==> src/rtl/noc_params.sv <==
// Shared NoC types: flit format, link geometry and the output-VC state encoding.
package noc_params;

  localparam int VC_NUM    = 4;
  localparam int VC_SIZE   = (VC_NUM > 1) ? $clog2(VC_NUM) : 1;
  localparam int DATA_SIZE = 16;

  typedef enum logic [1:0] {HEAD, BODY, TAIL, HEADTAIL} flit_label_t;

  typedef struct packed {
    flit_label_t          flit_label;
    logic [VC_SIZE-1:0]   vc_num;
    logic [DATA_SIZE-1:0] data;
  } flit_t;

  typedef enum logic [1:0] {OVC_IDLE, OVC_ACTIVE, OVC_DRAIN} ovc_state_t;

  function automatic logic is_tail(input flit_label_t label);
    return (label == TAIL) || (label == HEADTAIL);
  endfunction

endpackage

==> src/rtl/output_port_if.sv <==
// Crossbar-to-link flit path of one output port: crossbar side in, link side out.
interface output_port_if;
  import noc_params::*;

  flit_t xb_flit_i;
  logic  xb_valid_i;
  flit_t data_o;
  logic  valid_flit_o;

  modport master (output xb_flit_i, xb_valid_i, input data_o, valid_flit_o);
  modport slave  (input xb_flit_i, xb_valid_i, output data_o, valid_flit_o);

endinterface

==> src/rtl/output_vc_state.sv <==
// Ownership tracker for one downstream VC: IDLE -> ACTIVE on grant, back via tail
// (and optionally a drain wait); flags protocol violations in a sticky error bit.
module output_vc_state
  import noc_params::*;
#(
  parameter bit DRAIN_CHECK = 1'b1
) (
  input  logic        clk,
  input  logic        rst,
  input  logic        flit_hit,
  input  flit_label_t flit_label,
  input  logic        grant,
  input  logic        on_off,
  input  logic        downstream_free,
  output logic        is_allocatable,
  output logic        error
);

  ovc_state_t state, next_state;
  logic       next_error;
  logic       tail_sent;

  always_ff @(posedge clk or posedge rst) begin
    if (rst) begin
      state <= OVC_IDLE;
      error <= 1'b0;
    end else begin
      state <= next_state;
      error <= next_error;
    end
  end

  // A tail wins over a colliding grant; the grant is only recorded as an error.
  always_comb begin
    next_state = state;
    next_error = error;
    tail_sent  = flit_hit && is_tail(flit_label);
    if (flit_hit && !on_off) next_error = 1'b1;
    case (state)
      OVC_IDLE: begin
        if (flit_hit) next_error = 1'b1;
        if (grant)    next_state = OVC_ACTIVE;
      end
      OVC_ACTIVE: begin
        if (grant)     next_error = 1'b1;
        if (tail_sent) next_state = DRAIN_CHECK ? OVC_DRAIN : OVC_IDLE;
      end
      OVC_DRAIN: begin
        if (grant)           next_error = 1'b1;
        if (downstream_free) next_state = OVC_IDLE;
      end
      default: next_state = OVC_IDLE;
    endcase
  end

  assign is_allocatable = (state == OVC_IDLE);

endmodule

==> src/rtl/output_port.sv <==
// Transmit end of a router output link: registers the crossbar flit onto the link
// and tracks downstream on/off and per-VC ownership for the allocators.
module output_port
  import noc_params::*;
#(
  parameter bit DRAIN_CHECK = 1'b1
) (
  input  logic              clk,
  input  logic              rst,
  output_port_if.slave      link,
  input  logic [VC_NUM-1:0] va_grant_i,
  input  logic [VC_NUM-1:0] on_off_i,
  input  logic [VC_NUM-1:0] vc_allocatable_i,
  output logic [VC_NUM-1:0] is_on_off_o,
  output logic [VC_NUM-1:0] is_allocatable_o,
  output logic [VC_NUM-1:0] error_o
);

  flit_t             data_q;
  logic              valid_q;
  logic [VC_NUM-1:0] on_off_q;
  logic [VC_NUM-1:0] flit_hit;

  // Downstream buffers are empty out of reset, so on/off starts as all-on.
  always_ff @(posedge clk or posedge rst) begin
    if (rst) begin
      data_q   <= '0;
      valid_q  <= 1'b0;
      on_off_q <= '1;
    end else begin
      valid_q  <= link.xb_valid_i;
      on_off_q <= on_off_i;
      if (link.xb_valid_i) data_q <= link.xb_flit_i;
    end
  end

  assign link.data_o       = data_q;
  assign link.valid_flit_o = valid_q;
  assign is_on_off_o       = on_off_q;

  for (genvar v = 0; v < VC_NUM; v++) begin : g_vc
    assign flit_hit[v] = link.xb_valid_i && (link.xb_flit_i.vc_num == VC_SIZE'(v));

    output_vc_state #(.DRAIN_CHECK(DRAIN_CHECK)) u_vc_state (
      .clk             (clk),
      .rst             (rst),
      .flit_hit        (flit_hit[v]),
      .flit_label      (link.xb_flit_i.flit_label),
      .grant           (va_grant_i[v]),
      .on_off          (on_off_q[v]),
      .downstream_free (vc_allocatable_i[v]),
      .is_allocatable  (is_allocatable_o[v]),
      .error           (error_o[v])
    );
  end

endmodule

==> src/flat_wrapper.sv <==
// flat-port wrapper written by rule: the top's interface ports become plain ports
module output_port_flat import noc_params::*;
#(
  parameter bit DRAIN_CHECK = 1'b1
)
  (clk, rst, va_grant_i, on_off_i, vc_allocatable_i, is_on_off_o, is_allocatable_o, error_o, link_xb_flit_i, link_xb_valid_i, link_data_o, link_valid_flit_o);
  output_port_if link_i ();
  input  logic clk;
  input  logic rst;
  input  logic [VC_NUM-1:0] va_grant_i;
  input  logic [VC_NUM-1:0] on_off_i;
  input  logic [VC_NUM-1:0] vc_allocatable_i;
  output logic [VC_NUM-1:0] is_on_off_o;
  output logic [VC_NUM-1:0] is_allocatable_o;
  output logic [VC_NUM-1:0] error_o;
  input wire logic [$bits(link_i.xb_flit_i)-1:0] link_xb_flit_i;
  input wire logic [$bits(link_i.xb_valid_i)-1:0] link_xb_valid_i;
  output wire logic [$bits(link_i.data_o)-1:0] link_data_o;
  output wire logic [$bits(link_i.valid_flit_o)-1:0] link_valid_flit_o;
  assign link_i.xb_flit_i = link_xb_flit_i;
  assign link_i.xb_valid_i = link_xb_valid_i;
  assign link_data_o = link_i.data_o;
  assign link_valid_flit_o = link_i.valid_flit_o;
  output_port #(.DRAIN_CHECK(DRAIN_CHECK)) u_core (.clk(clk), .rst(rst), .link(link_i), .va_grant_i(va_grant_i), .on_off_i(on_off_i), .vc_allocatable_i(vc_allocatable_i), .is_on_off_o(is_on_off_o), .is_allocatable_o(is_allocatable_o), .error_o(error_o));
endmodule
==> config.mk <==
export PLATFORM = ihp-sg13g2
export DESIGN_NAME = output_port_flat
export DESIGN_NICKNAME = d
export VERILOG_FILES = /design/src/rtl/noc_params.sv /design/src/rtl/output_port_if.sv /design/src/rtl/output_vc_state.sv /design/src/rtl/output_port.sv /design/src/flat_wrapper.sv
export SDC_FILE = /design/constraint.sdc
export NUM_CORES = 1
export LEC_CHECK = 0
export ABC_CLOCK_PERIOD_IN_PS = 2000
export BUFFER_PORTS_ARGS = -buffer_cell sg13g2_buf_2
export CAP_MARGIN = 30
export CORE_MARGIN = 24
export CORE_UTILIZATION = 54
export CTS_BUF_LIST = sg13g2_buf_4 sg13g2_buf_8
export DETAILED_ROUTE_END_ITERATION = 8
export GPL_ROUTABILITY_DRIVEN = 0
export GPL_TIMING_DRIVEN = 0
export PLACE_DENSITY = 0.88
export REMOVE_ABC_BUFFERS = 1
export SYNTH_ARGS = -nofsm -noshare
export SYNTH_HDL_FRONTEND = slang
export SYNTH_SLANG_ARGS = --single-unit
==> constraint.sdc <==
create_clock -name clk -period 2 [get_ports clk]
set_input_delay 0.2 -clock clk [delete_from_list [all_inputs] [get_ports clk]]
set_output_delay 0.2 -clock clk [all_outputs]
set_load 0.01 [all_outputs]
# Word level (Yosys, flattened, before mapping)
# Cells that the tools add are included.
dict set report classes {
  n_eq_ne 25
  muxes 32
  reduce_logical 30
}
# cell n
set op_table {}
lappend op_table {{$mux W2} 12}
lappend op_table {{$ne A2 B2 Y1 const B} 12}
lappend op_table {{$pmux W2 S3} 4}
lappend op_table {{$eq A2 B2 Y1 const B} 8}
lappend op_table {{$logic_and A1 B1 Y1} 12}
lappend op_table {{$mux W1} 12}
lappend op_table {{$reduce_and A3 Y1} 4}
lappend op_table {{$eq A2 B1 Y1 const B} 5}
lappend op_table {{$logic_not A2 Y1} 5}
lappend op_table {{$pmux W1 S2} 4}
lappend op_table {{$reduce_or A2 Y1} 4}
lappend op_table {{$logic_not A1 Y1} 4}
lappend op_table {{$logic_or A1 B1 Y1} 1}
dict set report word_totals {
  ff_bits 37
  input_bits 35
  elab_cells 100
}

# Longest topological paths before layout
# Gate-level depths: netlist of the first run.
dict set report logic_depth {
  ltp_word 6
  mapped_depth 4
  depth_no_buf 3
}

# Cells and area by module
# From an unflattened synthesis of the first run, not the netlist that was laid out.
dict set report unflattened {
  cells_unflattened 132
  hier_area_um2 2855.9
}
# mod instances cells_per_inst area_per_inst_um2 seq_area_each_um2
set by_module_without_submodules {}
lappend by_module_without_submodules {output_port 1 64 1774.5 1224.7}
lappend by_module_without_submodules {output_vc_state 4 17 270.3 147.0}

# Least setup slack after synthesis of the first run
# No wires, ideal clock.
dict set report synth_timing {
  path_kind {in2reg}
  start {input port link_xb_valid_i}
  end {register u_core.g_vc[0].u_vc_state.state[1]}
  t_arrival_ns 0.582
  t_required_ns 1.883
  slack_ns 1.301
  path_stages 4
  path_cell_list {buf_8 > nand3b_1 > nor3_2 > a21o_1}
}
dict set report synth_between {
  elab_chain_cells 4
}
# element line
set synth_lines {}
lappend synth_lines {{from (decl)} flat_wrapper.sv:17} ;# input wire logic [$bits(link_i.xb_valid_i)-1:0] link_xb_valid_i;
lappend synth_lines {{$logic_and A1 B1 Y1} output_port.sv:42} ;# assign flit_hit[v] = link.xb_valid_i && (link.xb_flit_i.vc_num == VC_SIZE'(v));
lappend synth_lines {{$logic_and A1 B1 Y1} output_vc_state.sv:37} ;# tail_sent = flit_hit && is_tail(flit_label);
lappend synth_lines {{$ne A2 B2 Y1 (no line)} n/a}
lappend synth_lines {{$reduce_and A3 Y1 (no line)} n/a}
lappend synth_lines {{to (signal assigned)} output_vc_state.sv:28} ;# state <= next_state;
lappend synth_lines {{to (decl)} output_vc_state.sv:19} ;# ovc_state_t state, next_state;
# No other way between the ends.
# A chain may end at the register's enable or synchronous reset.

==> out/metrics.yaml, run 1 <==
grt:
  grt_usage_pct: 6.37
  grt_max_degree: 9
  antenna_found_initial: 0
  overflow: 0
  grt_pass1_vias: 1339
  grt_pass1_wl_um: 9750
die:
  tap_cells: 0
  ioPinCount: 68
  die-height_um: 122
  fp.dieW_um: 122
  initial_utilization_pct: 58.4
  core_area_sq_um: 5000
  dieArea_sq_um: 14800
  num_rows: 18
sta:
  fin_worst_skew_ns: 0.00247
  drv_fanout: 0
  worstMarginPinSlew_ns: 0.232
  fin_tns_setup_ns: 0
  maxSlewViolCount: 0
  hold_ws_ns: 0.0847
  min_period_ns: 0.877
  max_slew_margin_pct: 90.8
  grt_setup_unrepaired: "no"
  fin_crit_sh_pct: 43.9
  setup-violations-final: 0
  fmax_ghz: 1.14
  fin_ws_ns: 1.12
  finalHoldViolCount: 0
route:
  routed_via_density: 5.69
  routed-via-count: 1228
  final_antenna_net_count: 0
  drtIter0Drc: 51
  routed_wl_um: 6410
  wl_per_cell_um: 29.7
  drcViolationCount: 0
  dr.pass1.iters: 5
cells_and_area:
  final_cells: 216
  fill_cells: 220
  fin_area_sq_um: 3620
  fin_nets: 250
  antennaDiodeCount: 0
  area_growth_pct: 23.9
  final_common_cell: "buf_2"
  final_util_pct: 72.4
  final_cell_mix: "buf_2, dfrbpq_1, mux2_1"
  layout-drive-gt1-share_pct: 35.6
critical_path:
  cp_max_fo: 8
  slowest_delay_ns: 0.26
  path_delay_family: "buffers and inverters"
  critPathLaunchType: "input pin"
  crit_slowest_cell: "buf_1"
  critical_path.most_common_cell: "buf_1"
  crit_path_cell_trace: "buf_2 > inv_1 > buf_1 > buf_1 > buf_1"
  critPathKind: "in2async"
  path_buf_inv: 5
  worstPathArrival_ns: 0.91
  required_ns: 2.04
  cp-end-kind: "asynchronous set/reset pin"
power_and_ir_drop:
  ir_drop_v: 0.00306
  total_power_mw: 1.59
  p_per_area_nw_per_um2: 440
  leakage_nw: 113
yosys:
  yosys_warnings: 1
  synth.distinct_cells: 25
  syn_area_per_cell_sq_um: 20.5
  syn_area_sq_um: 2920
  synthCells: 142
  synth_seq_cells: 37
  yosysSeqAreaShare_pct: 62.1
place:
  dpl.hpwl_um: 5320
  pre_cts_slack_ns: 0.896
  place_area_sq_um: 3470
  io_buffers: 67
  dp_cells: 204
clocking:
  ctsResizeCount: 0
  ctsRootBufferMaster: "buf_4"
  insertion_delay_ns: 0.22
  cts.sinks: 37
  cts_setup_buffers: 0
  clkTransAtPathRegs_ns: 0.04
  htreeDepth: 3
  cts_inserted_buffers: 9
  cts_tree: "built"
  cts_hold_buf: 0
  clock_path_buffers: 2
run:
  cap_violations: 0
status:
  outcome: "finished, final reports clean"
hold_path:
  hold_class: "in2reg"
sequential cells by signal, indices dropped and copies added, names as in the netlist:
name / count
u_core.g_vc.u_vc_state.error: 4
u_core.g_vc.u_vc_state.state: 8
u_core.is_on_off_o: 4
u_core.link.data_o: 20
u_core.link.valid_flit_o: 1
where the power goes:
part	internal [mW]	switching (mW)	total [mW]
registers	1.04	0.0301	1.07
clock network	0.169	0.162	0.331
logic	0.0977	0.0879	0.186
total	1.31	0.280	1.59
cell type report:
cell class | instances | area [sq um] | area share (%)
Multi-Input combinational cell | 75 | 894 | 24.7
Sequential cell | 37 | 1810 | 50.1
Clock inverter | 3 | 16.3 | 0.452
Clock buffer | 9 | 131 | 3.61
Inverter | 15 | 81.6 | 2.26
Timing Repair Buffer | 77 | 680 | 18.8
worst reg2reg max path: stages (launching register included):
cell	delay, ns
dfrbpq_1	0.23
nor2b_1	0.10
a221oi_1	0.16
o21ai_1	0.10
synthesized netlist by cell type:
cell | count | area, sq um
and4_1 | 1 | 14.5
nand4_1 | 3 | 32.7
nor2_1 | 8 | 58.1
or3_1 | 2 | 25.4
nor2b_1 | 8 | 72.6
buf_8 | 1 | 23.6
o21ai_1 | 7 | 63.5
nand3_1 | 2 | 18.1
nor3_2 | 1 | 16.3
and3_1 | 1 | 12.7
nand2b_1 | 5 | 45.4
inv_1 | 15 | 81.6
dfrbpq_1 | 37 | 1810
nand2_1 | 2 | 14.5
nor3_1 | 2 | 18.1
and2_1 | 1 | 9.07
a21o_1 | 1 | 12.7
nand3b_1 | 3 | 38.1
a21oi_1 | 5 | 45.4
a221oi_1 | 1 | 14.5
buf_1 | 12 | 87.1
buf_2 | 2 | 18.1
a22oi_1 | 1 | 10.8
or2_1 | 1 | 9.07
mux2_1 | 20 | 363
path summary, 6_finish.rpt:
check	start	slack, ns	endpoint	cells past startpoint
worst max-delay path	rst	1.12	u_core.link.data_o[2]$_DFFE_PP0P_	5
worst min-delay path	on_off_i[0]	0.08	u_core.is_on_off_o[0]$_DFF_PP1_	2
worst max register to register	u_core.g_vc[0].u_vc_state.state[0]$_DFFE_PP0P_	1.29	u_core.g_vc[0].u_vc_state.error$_DFF_PP0_	3
worst min register to register	u_core.g_vc[2].u_vc_state.state[1]$_DFFE_PP0P_	0.30	u_core.g_vc[2].u_vc_state.state[0]$_DFFE_PP0P_	1
max in group clk	u_core.g_vc[1].u_vc_state.state[0]$_DFFE_PP0P_	1.13	is_allocatable_o[1]	3
min in group asynchronous	rst	0.31	u_core.link.data_o[19]$_DFFE_PP0P_	3
kinds of logic (layout without fill, tap and decap cells):
logic type	Yosys count	after routing	share of synthesized area [%]
simple gates	40	40	13.2
buf+inv	30	104	7.21
mux	20	20	12.4
compound gates	15	15	5.04
flops	37	37	62.1
routing by layer:
layer	global-route usage, %	vias to the layer above	wire, um
Metal5	0	-	0
Metal3	8.58	24	2330
Metal1	-	640	-
Metal4	0.0650	0	102
Metal2	18.0	564	3980
No activity file was read; power rests on OpenSTA's default activity.
==> run 2: changes to the inputs <==
--- a/config.mk
+++ b/config.mk
@@ -5,16 +5,16 @@
 export SDC_FILE = /design/constraint.sdc
 export NUM_CORES = 1
 export LEC_CHECK = 0
-export ABC_CLOCK_PERIOD_IN_PS = 2000
+export ABC_CLOCK_PERIOD_IN_PS = 900
 export BUFFER_PORTS_ARGS = -buffer_cell sg13g2_buf_2
 export CAP_MARGIN = 30
 export CORE_MARGIN = 24
-export CORE_UTILIZATION = 54
+export CORE_UTILIZATION = 50
 export CTS_BUF_LIST = sg13g2_buf_4 sg13g2_buf_8
 export DETAILED_ROUTE_END_ITERATION = 8
 export GPL_ROUTABILITY_DRIVEN = 0
 export GPL_TIMING_DRIVEN = 0
-export PLACE_DENSITY = 0.88
+export PLACE_DENSITY = 0.82
 export REMOVE_ABC_BUFFERS = 1
 export SYNTH_ARGS = -nofsm -noshare
 export SYNTH_HDL_FRONTEND = slang
==> constraint.sdc (replaced) <==
create_clock -name clk -period 0.9 [get_ports clk]
set_input_delay 0.09 -clock clk [delete_from_list [all_inputs] [get_ports clk]]
set_output_delay 0.09 -clock clk [all_outputs]
set_load 0.01 [all_outputs]
==> run 2 against run 1 <==
  * Core utilization fell by 4.9 points
  * Combinational power grew 140%
  * Cell area up 2.3%
  * Worst hold slack got worse by 0.025 ns
  * Flip-flop and latch count unchanged
  * Cell count rose by 2.3%
  * Critical path type is now reg2out
  * Critical endpoint is now is_allocatable_o[1]
==> out/metrics.yaml, run 2 (synthesized netlist as in run 1, its figures left out) <==
grt:
  grt_max_degree: 9  # unchanged
  grt_pass1_vias: 1362  # +1.7%
  grtUsagemetal4_pct: 0  # -0.065 points
  grt-busiest-layer: "Metal2"
  use_metal3_pct: 7.37  # -1.2 points
  groute.layer.metal2.usage_pct: 17.6  # -0.39 points
  grt_pass1_wl_um: 9890  # +1.4%
  overflow: 0  # unchanged
  grt_usage_pct: 5.93  # -0.43 points
  antenna_found_initial: 0  # unchanged
hold_path:
  hold_start: "link_xb_flit_i[9]"
  hold_class: "in2reg"
place:
  place_area_sq_um: 3470  # unchanged
  dpl.hpwl_um: 5420  # +2.0%
  io_buffers: 67  # unchanged
  pre_cts_slack_ns: -0.0877  # -0.984 ns
route:
  wl_metal4_um: 54  # -47%
  drcViolationCount: 0  # unchanged
  drtIter0Drc: 58  # +14%
  dr.pass1.iters: 4  # -1
  final_antenna_net_count: 0  # unchanged
  wl_metal3_um: 2350  # +1.2%
  routed-via-count: 1264  # +2.9%
  routed_wl_um: 6570  # +2.6%
  routed_via_density: 5.72  # +0.60%
  wl_per_cell_um: 29.7  # +0.32%
  metal2_length_um: 4170  # +4.8%
critical_path:
  cp-end-kind: "output pin"
  r2r_slack_ns: 0.22  # -1.07 ns
  required_ns: 0.81  # -1.23 ns
  r2r-start: "u_core.g_vc[2].u_vc_state.state[0]$_DFFE_PP0P_"
  r2r_end: "u_core.g_vc[2].u_vc_state.state[1]$_DFFE_PP0P_"
  critPathLaunchType: "flip-flop"
  r2r_cells: 3  # unchanged
  cp_max_fo: 5  # -3
  critPathCapture: "is_allocatable_o[1]"
  critPathKind: "reg2out"
  crit_start: "u_core.g_vc[1].u_vc_state.state[0]$_DFFE_PP0P_"
  worstPathArrival_ns: 0.69  # -0.22 ns
die:
  fp.dieW_um: 124  # +2.4%
  core_area_sq_um: 5480  # +9.7%
  initial_utilization_pct: 53.2  # -5.2 points
  dieArea_sq_um: 15500  # +4.8%
  tap_cells: 0  # unchanged
  die-height_um: 124  # +2.4%
  ioPinCount: 68  # unchanged
  num_rows: 19  # +1
clocking:
  ctsRootBufferMaster: "buf_4"
  cts_setup_buffers: 0  # unchanged
  insertion_delay_ns: 0.22  # about the same
  clkTransAtPathRegs_ns: 0.04  # about the same
  cts_tree: "built"
  htreeDepth: 3  # unchanged
  cts_inserted_buffers: 9  # unchanged
  clock_path_buffers: 2  # unchanged
  cts.sinks: 37  # unchanged
power_and_ir_drop:
  p_per_area_nw_per_um2: 965  # +120%
  internal-power_mw: 2.92  # +120%
  p_clk_share_pct: 20.7  # about the same
  seq_power_share_pct: 67.0  # -0.5 points
  leakage_nw: 137  # +21%
  ir_drop_v: 0.00929  # +200%
  p_sw_share_pct: 18.1  # +0.49 points
  combPwrFrac_pct: 12.3  # +0.6 points
  switchingPower_uw: 645  # +130%
cells_and_area:
  final_common_cell: "buf_2"
  layout-drive-gt1-share_pct: 34.8  # -0.81 points
  fin_area_sq_um: 3700  # +2.3%
  fin_nets: 255  # +2.0%
  largest_register_ffs: 20  # unchanged
  area_growth_pct: 26.7
  final_cell_mix: "buf_2, dfrbpq_1, mux2_1"
  fill_cells: 260  # +18%
  antennaDiodeCount: 0  # unchanged
sta:
  fin_worst_skew_ns: 0.00485  # +0.00237 ns
  maxSlewViolCount: 0  # unchanged
  worstMarginPinSlew_ns: 0.234  # +0.00272 ns
  drv_fanout: 0  # unchanged
  setup-violations-final: 0  # unchanged
  finalHoldViolCount: 0  # unchanged
  fin_ws_ns: 0.115  # -1.01 ns
  hold_ws_ns: 0.0595  # -0.0253 ns
  grt_setup_unrepaired: "no"
  min_period_ns: 0.785
  max_slew_margin_pct: 90.6  # -0.11 points
  fmax_ghz: 1.27
  fin_crit_sh_pct: 87.2
run:
  cap_violations: 0  # unchanged
status:
  outcome: "finished, final reports clean"
## run 2: cell types whose count changed in the layout (fill, tap and decap cells not counted), sizes merged
cell,before,now
dlygate4sd3,0,5
## run 2: layout make-up
class                      count  area, sq um  share of cell area [%]
sequential                    37         1810                    49.0
clock inverter                 3         16.3                   0.442
timing repair buffer          82          762                    20.6
multi-input combinational     75          894                    24.2
inverter                      15         81.6                    2.21
clock buffer                   9          131                    3.53
## run 2: power groups by stage
stage,clock network [mW],registers [mW],logic (mW)
finish,0.739,2.39,0.440
global route,0.825,2.40,0.481
CTS,0.756,2.39,0.444
detailed placement,0,2.41,0.432
global placement,0,2.40,0.389
floorplan,0,2.41,0.178
## run 2: worst max-delay path, cell delays in order, from the launching register on
cell and delay [ns]:
dfrbpq_1 0.22, or2_1 0.14, inv_1 0.04, buf_2 0.08
## run 2: worst min-delay path by stage
stage	end	slack, ns	depth (start not counted)
floorplan	u_core.link.valid_flit_o$_DFF_PP0_	0.12	0
global placement	u_core.is_on_off_o[0]$_DFF_PP1_	0.20	2
detailed placement	u_core.is_on_off_o[1]$_DFF_PP1_	0.20	2
CTS	u_core.g_vc[1].u_vc_state.state[1]$_DFFE_PP0P_	0.007	2
global route	u_core.link.data_o[9]$_DFFE_PP0P_	0.04	2
finish	u_core.link.data_o[9]$_DFFE_PP0P_	0.06	2
## run 2: layer usage
metal,part of all wire (%),vias to the layer above
Metal1,-,651
Metal2,63,599
Metal3,36,14
Metal4,0.82,0
Metal5,0,-
## run 2: metrics by stage
stage | utilization, % | std cells | TNS (ns) | power, mW
after global placement | 62.0 | 194 | -11.19 | 2.79
final | 67.5 | 221 | 0 | 3.57
after global routing | 67.5 | 221 | 0 | 3.71
after CTS | 67.2 | 220 | 0 | 3.59
after floorplan | - | 127 | -1.51 | 2.59
after detailed placement | 63.3 | 204 | -2.32 | 2.84
## run 2: repair_timing
action | 4_1_cts | 5_1_grt
hold endpoints to repair | 4 | 1
resized for setup | 0 | 0
hold buffers | 4 | 1
==> run 3: changes to the inputs <==
--- a/config.mk
+++ b/config.mk
@@ -14,8 +14,10 @@
 export DETAILED_ROUTE_END_ITERATION = 8
 export GPL_ROUTABILITY_DRIVEN = 0
 export GPL_TIMING_DRIVEN = 0
-export PLACE_DENSITY = 0.82
+export HOLD_SLACK_MARGIN = 0.05
+export PLACE_DENSITY = 0.83
 export REMOVE_ABC_BUFFERS = 1
 export SYNTH_ARGS = -nofsm -noshare
 export SYNTH_HDL_FRONTEND = slang
+export SYNTH_HIERARCHICAL = 1
 export SYNTH_SLANG_ARGS = --single-unit
==> run 3 against run 2 <==
  * Fmax shrank 11%
  * Global-route usage down 0.44 points
  * Die area down 1.3%
  * Clock skew is 0.0029 ns lower
  * Critical path type is now in2reg
  * Register-to-register slack about the same
  * Sequential share of layout area down 1.6 points
  * Worst hold slack got worse by 0.00097 ns
  * Clock-buffer cell count did not move
==> out/metrics.yaml, run 3 <==
yosys:
  synth_top_area_share_pct: 63.5  # +1.3 points
  synthCells: 132  # -7.0%
  synth_most_common_cell: "dfrbpq_1"
  synth_seq_cells: 37  # unchanged
  synth.distinct_cells: 13  # -48%
  ys_top_cells_by_count: "dfrbpq_1, inv_1, mux2_1"
  yosys.area_share.simple_pct: 9.28  # -3.9 points
  yosysTopAreaCell: "dfrbpq_1"
  synth_top_flop_cell: "dfrbpq_1"
  syn_area_per_cell_sq_um: 21.6  # +5.3%
  yosysSeqAreaShare_pct: 63.5  # +1.3 points
  synth_comb_area_leader: "multiplexers"
  syn_area_sq_um: 2860  # -2.1%
  synth_compound_area_share_pct: 7.43  # +2.4 points
  synth_mux_area_share_pct: 12.1  # -0.37 points
  yosys_warnings: 8  # +7
  synthTopCellsByArea: "dfrbpq_1, mux2_1, inv_1"
  synth_xor_area_share_pct: 0  # unchanged
grt:
  use_metal3_pct: 9.30  # +1.9 points
  grt_pass1_vias: 1286  # -5.6%
  antenna_found_initial: 0  # unchanged
  grt_usage_pct: 5.49  # -0.44 points
  grt_max_degree: 9  # unchanged
  grt_pass1_wl_um: 8960  # -9.4%
  grtUsagemetal4_pct: 0  # unchanged
  overflow: 0  # unchanged
  grt-busiest-layer: "Metal2"
  groute.layer.metal2.usage_pct: 13.1  # -4.6 points
cells_and_area:
  fill_cells: 245  # -5.8%
  fin_nets: 266  # +4.3%
  seqCellArea_sq_um: 1810  # unchanged
  layout-drive-gt1-share_pct: 33.2  # -1.7 points
  final_cells: 232  # +5.0%
  final_cell_mix: "buf_2, dfrbpq_1, inv_1"
  area_growth_pct: 33.9
  multi_input_area_sq_um: 822  # -8.1%
  largest_register_ffs: 20  # unchanged
  antennaDiodeCount: 0  # unchanged
  final_common_cell: "buf_2"
clocking:
  cts.sinks: 37  # unchanged
  ctsRootBufferMaster: "buf_4"
  cts_tree: "built"
  cts_inserted_buffers: 9  # unchanged
  cts_setup_buffers: 0  # unchanged
  insertion_delay_ns: 0.22  # about the same
  htreeDepth: 3  # unchanged
  clkTransAtPathRegs_ns: 0.04  # about the same
  clock_path_buffers: 2  # unchanged
route:
  drcViolationCount: 0  # unchanged
  wl_metal4_um: 50  # -7.4%
  wl_metal3_um: 3010  # +28%
  metal2_length_um: 3330  # -20%
  routed_wl_um: 6390  # -2.8%
  final_antenna_net_count: 0  # unchanged
  dr.pass1.iters: 4  # unchanged
  drtIter0Drc: 80  # +38%
  routed-via-count: 1247  # -1.3%
  routed_via_density: 5.38  # -6.0%
  wl_per_cell_um: 27.5  # -7.4%
critical_path:
  crit_start: "link_xb_valid_i"
  crit_path_cell_trace: "buf_2 > buf_1 > buf_2 > inv_1 > nor3_1 > nor2b_1 > a21oi_1 > o21ai_1"
  cp_max_fo: 5  # unchanged
  worstPathArrival_ns: 0.97  # +0.28 ns
  slowest_delay_ns: 0.21  # about the same
  crit_slowest_cell: "nor3_1"
  critPathKind: "in2reg"
  cp-end-kind: "flip-flop"
  critPathLaunchType: "input pin"
  critical_path.most_common_cell: "buf_2"
  r2r-start: "u_core/g_vc[2].u_vc_state/state[0]$_DFFE_PP0P_"
  required_ns: 0.99  # +0.18 ns
  path_buf_inv: 4  # +2
  path_delay_family: "buffers and inverters"
sta:
  min_period_ns: 0.882  # +0.0971 ns
  max_slew_margin_pct: 90.9  # +0.25 points
  grt_setup_unrepaired: "yes"
  finalHoldViolCount: 0  # unchanged
  hold_ws_ns: 0.0585  # -0.000970 ns
  fin_ws_ns: 0.0182  # -0.0971 ns
  setup-violations-final: 0  # unchanged
  fin_worst_skew_ns: 0.00193  # -0.00291 ns
  drv_fanout: 0  # unchanged
  fmax_ghz: 1.13  # -11%
  fin_crit_sh_pct: 98.0  # +11 points
  maxSlewViolCount: 0  # unchanged
  worstMarginPinSlew_ns: 0.228  # -0.00630 ns
place:
  dpl.hpwl_um: 4950  # -8.7%
  pre_cts_slack_ns: -0.236  # -0.149 ns
  dp_cells: 205  # +0.49%
  io_buffers: 67  # unchanged
hold_path:
  hold_class: "in2reg"
  hold_start: "link_xb_flit_i[0]"
status:
  outcome: "finished, final reports clean"
die:
  die-height_um: 124  # -0.65%
  fp.dieW_um: 124  # -0.65%
  num_rows: 19  # unchanged
  dieArea_sq_um: 15300  # -1.3%
  core_area_sq_um: 5410  # -1.3%
  ioPinCount: 68  # unchanged
  initial_utilization_pct: 52.8  # -0.46 points
  tap_cells: 0  # unchanged
power_and_ir_drop:
  leakage_nw: 129  # -5.9%
  p_per_area_nw_per_um2: 903  # -6.5%
  ir_drop_v: 0.00409  # -56%
run:
  cap_violations: 0  # unchanged
-- run 3: worst paths after layout --
kind	to	slack [ns]	cells after the start
worst max-delay path	u_core/g_vc[0].u_vc_state/error$_DFF_PP0_	0.02	8
worst min-delay path	u_core/link.data_o[0]$_DFFE_PP0P_	0.06	2
worst max register to register	u_core/g_vc[2].u_vc_state/error$_DFF_PP0_	0.23	3
worst min register to register	u_core/link.data_o[17]$_DFFE_PP0P_	0.31	2
max in group asynchronous	u_core/link.data_o[1]$_DFFE_PP0P_	0.28	4
min in group asynchronous	u_core/g_vc[3].u_vc_state/error$_DFF_PP0_	0.16	2
-- run 3: cell families (layout without fill, tap and decap cells) --
family,after synthesis,count (layout)
muxes,19,19
and+or+nand+nor,29,29
DFF,37,37
buffers and inverters,26,126
AOI/OAI and AO/OA,21,21
-- run 3: per-layer routing --
layer / vias to the layer above / share of wire, %
Metal3: 16 / 47
Metal5: - / 0
Metal4: 0 / 0.78
Metal1: 666 / -
Metal2: 565 / 52
-- run 3: cell type report --
class / instances / share of cell area, %
clock buffer: 9 / 3.42
clock inverter: 3 / 0.427
timing repair buffer: 90 / 23.9
sequential: 37 / 47.4
inverter: 24 / 3.42
multi-input combinational: 69 / 21.5
-- run 3: timing repair --
item                       4_1_cts  5_1_grt
cloned                           0        0
hold buffers                     4       11
gates resized for setup          1        0
hold endpoints to repair         4       11
setup endpoints to repair        1        5
-- run 3: where the power goes --
part	internal [mW]	switching (mW)
Combinational	0.208	0.159
Sequential	2.29	0.0557
Clock	0.376	0.364
-- run 3: worst reg2reg max path: cells and delay by family (launching register included) --
kind,cells,stage delay [ns]
flip-flops,1,0.25
AND/OR/NAND/NOR,1,0.06
AO/OA/AOI/OAI,2,0.24
-- run 3: metrics by stage --
| stage | area [sq um] | util, % | power (mW) | setup TNS (ns) |
|---|---|---|---|---|
| after floorplan | 2770 | - | 2.49 | 0 |
| after global placement | 3370 | 62.3 | 2.67 | -2.97 |
| after detailed placement | 3430 | 63.4 | 2.70 | -2.15 |
| after CTS | 3650 | 67.3 | 3.44 | 0 |
| after global routing | 3820 | 70.7 | 3.58 | -0.141 |
| final | 3820 | 70.7 | 3.45 | 0 |
